$ cat src/rtl/adder_stream_unit.sv
// -----------------------------------------------------------------------------
// adder_stream_unit
//
// Purpose:
//   Accepts operand pairs over a valid/ready handshake and registers them in a
//   single stage-1 register. On the following edge, the WIDTH-bit sum, the
//   carry-out and the signed overflow flag are pushed into a DEPTH-entry result
//   FIFO. Results are returned in acceptance order through a valid/ready
//   output. The FIFO absorbs consumer back-pressure.
//
// Handshake semantics (both ports):
//   A transfer happens on a posedge where valid && ready are both high. Once a
//   producer raises valid, it keeps valid and its data stable until that
//   transfer happens. Ready may rise or fall freely. On the output side, the
//   unit never drops out_valid and never changes the head result without a
//   pop. On the input side, in_ready depends only on registered state.
//
// Ports:
//   clk        single clock, all state updates on posedge
//   reset      synchronous, active-high
//   in_valid   operand pair present on in_a/in_b
//   in_ready   unit can accept an operand pair this cycle
//   in_a/in_b  unsigned operands, WIDTH bits
//   out_valid  result at FIFO head is available
//   out_ready  consumer takes the head result this cycle
//   out_sum    (in_a + in_b) mod 2^WIDTH of the head entry
//   out_carry  carry-out of the head entry
//   out_ovf    signed overflow flag of the head entry
//   count      number of results held in the FIFO
// -----------------------------------------------------------------------------
module adder_stream_unit #(
    parameter int WIDTH = 32,
    parameter int DEPTH = 4
) (
    input  logic                     clk,
    input  logic                     reset,
    input  logic                     in_valid,
    output logic                     in_ready,
    input  logic [WIDTH-1:0]         in_a,
    input  logic [WIDTH-1:0]         in_b,
    output logic                     out_valid,
    input  logic                     out_ready,
    output logic [WIDTH-1:0]         out_sum,
    output logic                     out_carry,
    output logic                     out_ovf,
    output logic [$clog2(DEPTH):0]   count
);

    localparam int PW = $clog2(DEPTH);
    localparam int CW = PW + 1;
    localparam int EW = WIDTH + 2;   // {ovf, carry, sum}

    // Stage-1 operand register
    logic             r_s1_valid;
    logic [WIDTH-1:0] r_s1_a;
    logic [WIDTH-1:0] r_s1_b;

    // Result FIFO
    logic [EW-1:0]    r_mem [DEPTH];
    logic [PW-1:0]    r_wr_ptr;
    logic [PW-1:0]    r_rd_ptr;
    logic [CW-1:0]    r_count;

    logic [WIDTH:0]   w_add;
    logic             w_ovf;
    logic             w_accept;
    logic             w_push;
    logic             w_pop;
    logic [CW-1:0]    w_occupancy;
    logic [EW-1:0]    w_head;

    // Adder on the stage-1 operands. Overflow: operands share a sign bit and
    // the sum's sign bit differs from it.
    assign w_add = {1'b0, r_s1_a} + {1'b0, r_s1_b};
    assign w_ovf = (r_s1_a[WIDTH-1] == r_s1_b[WIDTH-1]) &&
                   (w_add[WIDTH-1] != r_s1_a[WIDTH-1]);

    // Credit: results already buffered plus the one in stage 1 must leave a
    // free slot. Because of this, the stage-1 push can never find the FIFO
    // full, and push needs no stall path.
    assign w_occupancy = r_count + CW'(r_s1_valid);
    assign in_ready    = (w_occupancy < CW'(DEPTH));

    assign w_accept    = in_valid && in_ready;
    assign w_push      = r_s1_valid;
    assign out_valid   = (r_count != '0);
    assign w_pop       = out_valid && out_ready;

    // Head outputs are forced to zero while empty. Stale storage is therefore
    // never visible after reset.
    assign w_head      = r_mem[r_rd_ptr];
    assign out_sum     = out_valid ? w_head[WIDTH-1:0] : '0;
    assign out_carry   = out_valid ? w_head[WIDTH]     : 1'b0;
    assign out_ovf     = out_valid ? w_head[WIDTH+1]   : 1'b0;
    assign count       = r_count;

    // Stage 1: a new accept reloads the register. Otherwise the valid flag
    // clears on the edge where the previous pair is pushed.
    always_ff @(posedge clk) begin
        if (reset) begin
            r_s1_valid <= 1'b0;
            r_s1_a     <= '0;
            r_s1_b     <= '0;
        end else begin
            r_s1_valid <= w_accept;
            if (w_accept) begin
                r_s1_a <= in_a;
                r_s1_b <= in_b;
            end
        end
    end

    // FIFO storage is not reset. Only the pointers and count define its
    // contents.
    always_ff @(posedge clk) begin
        if (w_push) begin
            r_mem[r_wr_ptr] <= {w_ovf, w_add};
        end
    end

    // Pointers wrap naturally because DEPTH is a power of two.
    always_ff @(posedge clk) begin
        if (reset) begin
            r_wr_ptr <= '0;
            r_rd_ptr <= '0;
            r_count  <= '0;
        end else begin
            if (w_push) begin
                r_wr_ptr <= r_wr_ptr + PW'(1);
            end
            if (w_pop) begin
                r_rd_ptr <= r_rd_ptr + PW'(1);
            end
            case ({w_push, w_pop})
                2'b10:   r_count <= r_count + CW'(1);
                2'b01:   r_count <= r_count - CW'(1);
                default: r_count <= r_count;
            endcase
        end
    end

endmodule

$ cat config.mk
export PLATFORM = asap7
export DESIGN_NAME = adder_stream_unit
export DESIGN_NICKNAME = d
export VERILOG_FILES = /design/src/rtl/adder_stream_unit.sv
export SDC_FILE = /design/constraint.sdc
export NUM_CORES = 1
export LEC_CHECK = 0
export ABC_CLOCK_PERIOD_IN_PS = 1320
export BUFFER_PORTS_ARGS = -buffer_cell BUFx4_ASAP7_75t_R
export CAP_MARGIN = 0
export CORE_ASPECT_RATIO = 1.1
export CORE_MARGIN = 1
export CORE_UTILIZATION = 53
export CORNER = WC
export CTS_CLUSTER_SIZE = 14
export DETAILED_ROUTE_END_ITERATION = 16
export PLACE_DENSITY = 0.7
export SYNTH_ARGS = -nofsm -noshare
export SYNTH_HDL_FRONTEND = slang
export SYNTH_SLANG_ARGS = --single-unit
$ cat constraint.sdc
# times in ps, capacitances in fF
create_clock -name clk -period 1320 [get_ports clk]
set_input_delay 264 -clock clk [delete_from_list [all_inputs] [get_ports clk]]
set_output_delay 264 -clock clk [all_outputs]
set_load 0.5 [all_outputs]
==> flow_summary.yaml, run 1 <==
place:
  portBuffers: 106
  place_inst: 1639
  place_congestion: 0.574
  dp_hpwl_um: 2790
  pre_cts_ws_ps: 549
synth:
  synth_area_um2: 194
  synthSimpleGateAreaFrac_pct: 26.3
  yosys_warnings: 1
  synthAdderAreaFrac_pct: 1.80
  synth_cell_types: 43
  synth_nets: 1606
  synth.top_cells.by_area: "DFFHQNx1, NAND2x1, OA211x2"
  synth-seq-cells: 210
  yosysSeqAreaShare_pct: 31.6
  synthFlopType: "DFFHQNx1"
  synth_compound_area_share_pct: 26.6
  ys_top_cells_by_count: "NAND2x1, DFFHQNx1, BUFx2"
  synth_comb_area_leader: "compound AO/OA/AOI/OAI gates"
  synthArstFlopShare_pct: 0
  synth_xor_area_share_pct: 5.13
  avgSynthCellArea_um2: 0.126
  yosysMostFrequentCell: "NAND2x1"
  synth_cells: 1537
  synth_largest_area_cell: "DFFHQNx1"
  yosysTopAreaCellShare_pct: 31.6
power:
  intPower_w: 0.000374
  power_density_nw_per_um2: 2580
  irDropWorstVdd_uv: 756
  p_switching_w: 0.000149
  pwr-share-clk_pct: 22.2
  pwr-share-seq_pct: 43.0
  combPwrFrac_pct: 34.8
  p_sw_share_pct: 28.4
  p_leak_nw: 2450
routing:
  wire_per_inst_um: 2.29
  wirelength_um: 3860
  antenna_left: 0
  first_iter_violations: 383
  avgViaCountPerCell: 7.84
  vias: 13200
  drc: 0
  first_pass_iters: 4
timing:
  hold_violations: 0
  min_period_ps: 936
  final_max_slew_viol_count: 16
  fin_crit_sh_pct: 70.9
  rsz0062_at_grt: "no"
  fmax_ghz: 1.07
  setup-tns-final_ps: 0
  worst_slack_ps: 384
  slew_headroom_pct: -0.523
  clock-skew-final_ps: 13.1
  setup_viol: 0
  tightest_slew_ps: 322
floorplan:
  die_y_um: 22.1
  core_region_area_um2: 359
  initial_utilization_pct: 54.0
  fp.dieW_um: 20.2
  ios: 107
  row_count: 73
  dieArea_um2: 446
global_routing:
  use_m2_pct: 26.1
  m3_usage_pct: 19.7
  gr-total-overflow: 0
  m4_usage_pct: 2.52
  grt_pass1_wl_um: 6030
  grt_pass1_vias: 11800
  grt_util_all_layers_pct: 10.2
  grt_max_degree: 93
  grt-busiest-layer: "M2"
final_layout:
  instances_no_fill: 1682
  antenna_cells: 0
  finalNetCount: 1591
  final_core_util_pct: 56.8
  layout-drive-gt1-share_pct: 44.4
  syn2layout_area_growth_pct: 5.08
run_status:
  status: "complete, but fails checks"
  violations: "slew limit"
clock_tree:
  htreeDepth: 1
  cts.clk_slew.worst_paths_ps: 23
  clock_latency_ps: 147
  clock-root-buffer: "BUFx4"
  cts_setup_buffers: 0
  cts_resized: 0
  cts_hold_buf: 0
  cts_buffers: 27
  cts_tree: "built"
  cts_sinks: 210
  cts_buffer_depth: 3
setup_path:
  path_class: "reg2out"
  required_ps: 1056
  path_max_fanout: 59
  worstSetupStartpointType: "flip-flop"
  cpMaxStageDelayCell: "DFFHQNx3"
  crit_chain: "BUFx5 -> NAND2x1 -> OA211x2 -> OA21x2 -> BUFx4"
  cp-end-kind: "output port"
  max_stage_delay_ps: 180
  arrival_ps: 672
min_path:
  hp-class: "reg2reg"
flow_run:
  max_cap_violations: 0
path summary, 6_finish.rpt:
kind | start | to | slack (ps) | depth (start not counted)
setup / recovery | flip-flop | out_sum[13] | 384 | 5
hold / removal | r_mem[1][2] | r_mem[1][2] | 81 | 1
setup reg to reg | r_s1_valid | r_s1_a[6] | 641 | 5
hold reg to reg | r_mem[1][2] | r_mem[1][2] | 81 | 1
final cells by class:
class	instances	area, um^2
clock inverters	3	0.248
repair buffers	120	12.0
fillers	1881	155
inverters	94	4.14
flip-flops and latches	210	61.3
clock buffers	40	5.85
multi-input cells	1069	116
well taps	146	4.26
registers in the layout (all words and copies together), names as in the netlist, named ones only:
name / cells
r_s1_a: 32
r_rd_ptr: 2
r_s1_valid: 1
r_s1_b: 32
count: 3
r_mem: 136
r_wr_ptr: 2
layer usage:
layer | routed length, um | vias to the layer above
M5 | 74 | 0
M2 | 1680 | 7193
M4 | 344 | 76
M1 | - | 5253
M7 | 0 | -
M6 | 0 | 0
M3 | 1760 | 660
layout by cell type (no fill, tap or decap), types with 33 or more instances in the layout:
cell type  netlist  final
XOR2x2          35     35
AO21x1          33     33
NAND2x1        278    278
OA21x2         120    120
INVx1           94     92
AND4x1          33     33
OA211x2        146    146
OR2x2           40     40
AND2x2          82     82
BUFx4            0    109
DFFHQNx1       210    209
logic make-up after synthesis:
kind of cell,after synthesis
XOR/XNOR,62
AO/OA/AOI/OAI,421
buffers and inverters,258
flip-flops,210
adder cells (fa/ha/maj),26
AND/OR/NAND/NOR,560
power groups by stage:
stage          clock network, W  registers [W]  logic (W)
3_3_place_gp                  0       0.000231   0.000182
6_report               0.000117       0.000226   0.000183
5_1_grt                0.000123       0.000228   0.000193
3_5_place_dp                  0       0.000231   0.000184
2_1_floorplan                 0       0.000225   0.000151
4_1_cts                0.000117       0.000226   0.000184
through the flow:
| stage | hold WS (ps) | cell area, um^2 | total power, W |
|---|---|---|---|
| finish | 81.3 | 204 | 0.000526 |
| global route | 84.5 | 204 | 0.000544 |
| CTS | 81.9 | 204 | 0.000527 |
| detailed placement | 81.6 | 198 | 0.000414 |
| global placement | 80.6 | 198 | 0.000413 |
| floorplan | 79.0 | 194 | 0.000376 |
critical path, delay by kind of cell, from the launching register on:
kind | cells | cell delay [ps]
buffers and inverters | 2 | 174
DFF | 1 | 180
and+or+nand+nor | 1 | 28
AOI/OAI and AO/OA | 2 | 98
Note: power is estimated with default switching activity, not from simulation.
==> run 2, diff against run 1 <==
ABC_CLOCK_PERIOD_IN_PS = 920   (was 1320)
clock period = 920 ps   (was 1320 ps; I/O delays follow)
==> flow_summary.yaml, run 2 (synthesis gave the netlist of run 1 again) <==
run_status:
  status: "complete, no violations"
clock_tree:
  cts_resized: 0
  cts.clk_slew.worst_paths_ps: 24
  clock-root-buffer: "BUFx4"
  cts_buffer_depth: 3
  htreeDepth: 1
  clock_latency_ps: 145
  cts_sinks: 210
  cts_setup_buffers: 0
  cts_buffers: 25
  cts_tree: "built"
  cts_hold_buf: 0
global_routing:
  grt_util_all_layers_pct: 10.5
  gr-total-overflow: 0
  grt_pass1_wl_um: 6150
  grt_pass1_vias: 11700
  grt_max_degree: 61
floorplan:
  ios: 107
  row_count: 73
  core_region_area_um2: 359
  dieArea_um2: 446
  initial_utilization_pct: 54.0
  die_y_um: 22.1
  fp.dieW_um: 20.2
timing:
  slew_headroom_pct: 12.8
  rsz0062_at_grt: "no"
  fin_crit_sh_pct: 87.1
  worst_slack_ps: 119
  setup_viol: 0
  clock-skew-final_ps: 11.8
  hold_violations: 0
  min_period_ps: 801
  final_max_slew_viol_count: 0
  fmax_ghz: 1.25
  tightest_slew_ps: 279
  setup-tns-final_ps: 0
place:
  dp_hpwl_um: 2920
  placed_area_um2: 198
  place_congestion: 0.595
  place_inst: 1645
  portBuffers: 106
  pre_cts_ws_ps: 273
power:
  irDropWorstVdd_uv: 998
  power_density_nw_per_um2: 3660
  p_leak_nw: 2450
setup_path:
  required_ps: 736
  cp-end-kind: "output port"
  worstSetupStartpointType: "flip-flop"
  reg2reg_slack_ps: 300
  path_class: "reg2out"
  path_max_fanout: 35
  r2r_end: "r_mem[0][28]"
  reg2reg_from: "r_s1_b[1]"
  arrival_ps: 617
  rr_worst_depth: 9
final_layout:
  finalNetCount: 1595
  layout-drive-gt1-share_pct: 44.5
  top_register: "r_mem"
  final_core_util_pct: 56.8
  syn2layout_area_growth_pct: 5.11
  final_cell_mix: "NAND2x1, DFFHQNx1, OA211x2"
  fillerInstances: 1876
  reg_top3: "r_mem (136), r_s1_a (32), r_s1_b (32)"
  finalInstanceArea_um2: 204
  largest_reg_flops: 136
  final_common_cell: "NAND2x1"
  instances_no_fill: 1687
  antenna_cells: 0
min_path:
  hold_start: "reset"
  hp-class: "in2reg"
  min_to: "r_rd_ptr[1]"
  hold_depth: 2
routing:
  drc: 0
  avgViaCountPerCell: 7.83
  first_pass_iters: 5
  vias: 13200
  wirelength_um: 3950
  first_iter_violations: 331
  antenna_left: 0
  wire_per_inst_um: 2.34
flow_run:
  max_cap_violations: 0
run 2: per-layer routing:
| metal | GRT usage (%) | up-vias | wire [um] | share of wire, % |
|---|---|---|---|---|
| M4 | 2.64 | 58 | 378 | 9.6 |
| M2 | 26.7 | 7197 | 1700 | 43 |
| M7 | 0 | - | 0 | 0 |
| M1 | - | 5262 | - | - |
| M5 | 1.31 | 0 | 52 | 1.3 |
| M3 | 20.5 | 691 | 1820 | 46 |
| M6 | 0 | 0 | 0 | 0 |
run 2: how the worst max path moves through the flow:
stage,startpoint,depth (start not counted),to
detailed placement,flip-flop,6,out_sum[27]
global placement,flip-flop,6,out_sum[29]
CTS,flip-flop,6,out_sum[27]
finish,flip-flop,6,out_sum[28]
global route,flip-flop,6,out_sum[27]
floorplan,r_s1_b[0],9,r_mem[0][28]
run 2: layout make-up:
class / instances / area [um^2] / share of cell area (%)
repair buffers: 126 / 12.5 / 6.12
flip-flops and latches: 210 / 61.3 / 30.1
inverters: 94 / 4.13 / 2.02
clock inverters: 1 / 0.0729 / 0.0358
clock buffers: 41 / 5.63 / 2.76
well taps: 146 / 4.26 / 2.09
multi-input cells: 1069 / 116 / 56.9
run 2: power by group:
group | total, W | switching [W] | internal [W]
clock | 0.000160 | 0.0000733 | 0.0000868
combinational | 0.000263 | 0.000104 | 0.000157
sequential | 0.000324 | 0.0000373 | 0.000286
total | 0.000747 | 0.000214 | 0.000530
run 2: critical path: stages (launching register included):
cell      delay, ps
DFFHQNx1         75
BUFx2            96
INVx1            31
BUFx2            79
OA211x2          89
OA21x2           38
BUFx4            39
run 2: per-stage QoR:
step                      power, W  hold slack [ps]
after global routing      0.000773             61.8
after floorplan           0.000539             79.0
after global placement    0.000592             80.9
after CTS                 0.000750             66.2
final                     0.000747             70.1
after detailed placement  0.000594             81.6
==> run 3, diff against run 2 <==
--- a/config.mk
+++ b/config.mk
@@ -20 +20,2 @@
 export SYNTH_SLANG_ARGS = --single-unit
+export TNS_END_PERCENT = 5
--- a/constraint.sdc
+++ b/constraint.sdc
@@ -4,2 +4,2 @@
 set_output_delay 184 -clock clk [all_outputs]
-set_load 0.5 [all_outputs]
+set_load 2 [all_outputs]
==> flow_summary.yaml, run 3 (synthesis gave the netlist of run 1 again) <==
global_routing:
  grt_pass1_wl_um: 6020
  grt_util_all_layers_pct: 10.4
  gr-total-overflow: 0
  grt_pass1_vias: 11600
  grt_max_degree: 54
place:
  pre_cts_ws_ps: 275
  place_congestion: 0.597
  portBuffers: 106
  dp_hpwl_um: 2910
  placed_area_um2: 198
clock_tree:
  cts.clk_slew.worst_paths_ps: 24
  cts_hold_buf: 0
  cts_resized: 0
  cts_tree: "built"
  htreeDepth: 1
  cts_setup_buffers: 0
  cts_sinks: 210
  cts_buffers: 26
  clock_latency_ps: 146
  cts_buffer_depth: 3
  clock-root-buffer: "BUFx4"
timing:
  fin_crit_sh_pct: 86.8
  hold_violations: 0
  setup_viol: 0
  clock-skew-final_ps: 12.2
  final_max_slew_viol_count: 0
  tightest_slew_ps: 269
  setup-tns-final_ps: 0
  fmax_ghz: 1.25
  slew_headroom_pct: 16.0
  worst_slack_ps: 121
  min_period_ps: 799
  rsz0062_at_grt: "no"
  holdWs_ps: 69.6
routing:
  m3_length_um: 1780
  wirelength_um: 3910
  first_iter_violations: 303
  antenna_left: 0
  wl_m4_um: 345
  avgViaCountPerCell: 7.86
  drc: 0
  wire_per_inst_um: 2.32
  first_pass_iters: 4
  routedLengthm2_um: 1720
  vias: 13300
floorplan:
  fp.dieW_um: 20.2
  dieArea_um2: 446
  core_region_area_um2: 359
  ios: 107
  row_count: 73
  initial_utilization_pct: 54.0
  die_y_um: 22.1
final_layout:
  top_register: "r_mem"
  final_common_cell: "NAND2x1"
  finalNetCount: 1597
  syn2layout_area_growth_pct: 5.57
  layout-drive-gt1-share_pct: 44.6
  largest_reg_flops: 136
  final_cell_mix: "NAND2x1, DFFHQNx1, OA211x2"
  antenna_cells: 0
  reg_top3: "r_mem (136), r_s1_a (32), r_s1_b (32)"
  finalInstanceArea_um2: 205
power:
  p_leak_nw: 2480
  power_density_nw_per_um2: 3770
  irDropWorstVdd_uv: 1370
setup_path:
  cpMaxStageDelayCell: "DFFHQNx3"
  path_class: "reg2out"
  worstSetupStartpointType: "flip-flop"
  arrival_ps: 615
  cp-end-kind: "output port"
  crit_chain: "BUFx5 -> NAND2x1 -> OA211x2 -> OA21x2 -> BUFx4"
  path_max_fanout: 45
  max_stage_delay_ps: 191
  rr_worst_depth: 9
  reg2reg_from: "r_s1_b[0]"
  required_ps: 736
min_path:
  hold_depth: 2
  hold_start: "reset"
  hp-class: "in2reg"
flow_run:
  max_cap_violations: 0
run_status:
  status: "complete, no violations"
[run 3: cell types whose count changed in the layout (fill, tap and decap cells not counted), sizes merged]
cell  delta
INV      +1
[run 3: final timing paths]
kind | slack, ps | endpoint
setup / recovery | 121 | out_sum[14]
hold / removal | 70 | r_rd_ptr[1]
setup reg to reg | 290 | r_mem[0][28]
hold reg to reg | 82 | r_mem[0][2]
[run 3: through the flow]
| stage | utilization, % | total power, W | cells |
|---|---|---|---|
| finish | 57.1 | 0.000771 | 1688 |
| global route | 57.1 | 0.000799 | 1688 |
| CTS | 57.1 | 0.000775 | 1688 |
| detailed placement | 55.3 | 0.000605 | 1646 |
| global placement | 55.3 | 0.000603 | 1646 |
| floorplan | - | 0.000550 | 1537 |
[run 3: cell type report]
| type | count | area (um^2) |
|---|---|---|
| timing repair buffer | 127 | 12.7 |
| sequential | 210 | 61.3 |
| fill | 1876 | 154 |
| clock inverter | 2 | 0.146 |
| inverter | 94 | 4.13 |
| tap | 146 | 4.26 |
| clock buffer | 40 | 6.24 |
| multi-input combinational | 1069 | 116 |
[run 3: report_power, final]
| group | switching [W] | internal (W) |
|---|---|---|
| logic | 0.000112 | 0.000158 |
| registers | 0.0000384 | 0.000286 |
| clock network | 0.0000735 | 0.000101 |
[run 3: critical path: cells and delay by family (launching register included)]
kind                   cells  cell delay (ps)
buffers and inverters      2              144
and+or+nand+nor            1               19
AOI/OAI and AO/OA          2               93
DFF                        1              191
[run 3: layer usage]
metal / vias up / GRT usage (%) / part of all wire (%)
M7: - / 0 / 0
M6: 0 / 0 / 0
M5: 0 / 1.69 / 1.7
M4: 57 / 2.39 / 8.8
M3: 652 / 19.6 / 45
M2: 7302 / 26.8 / 44
M1: 5265 / - / -
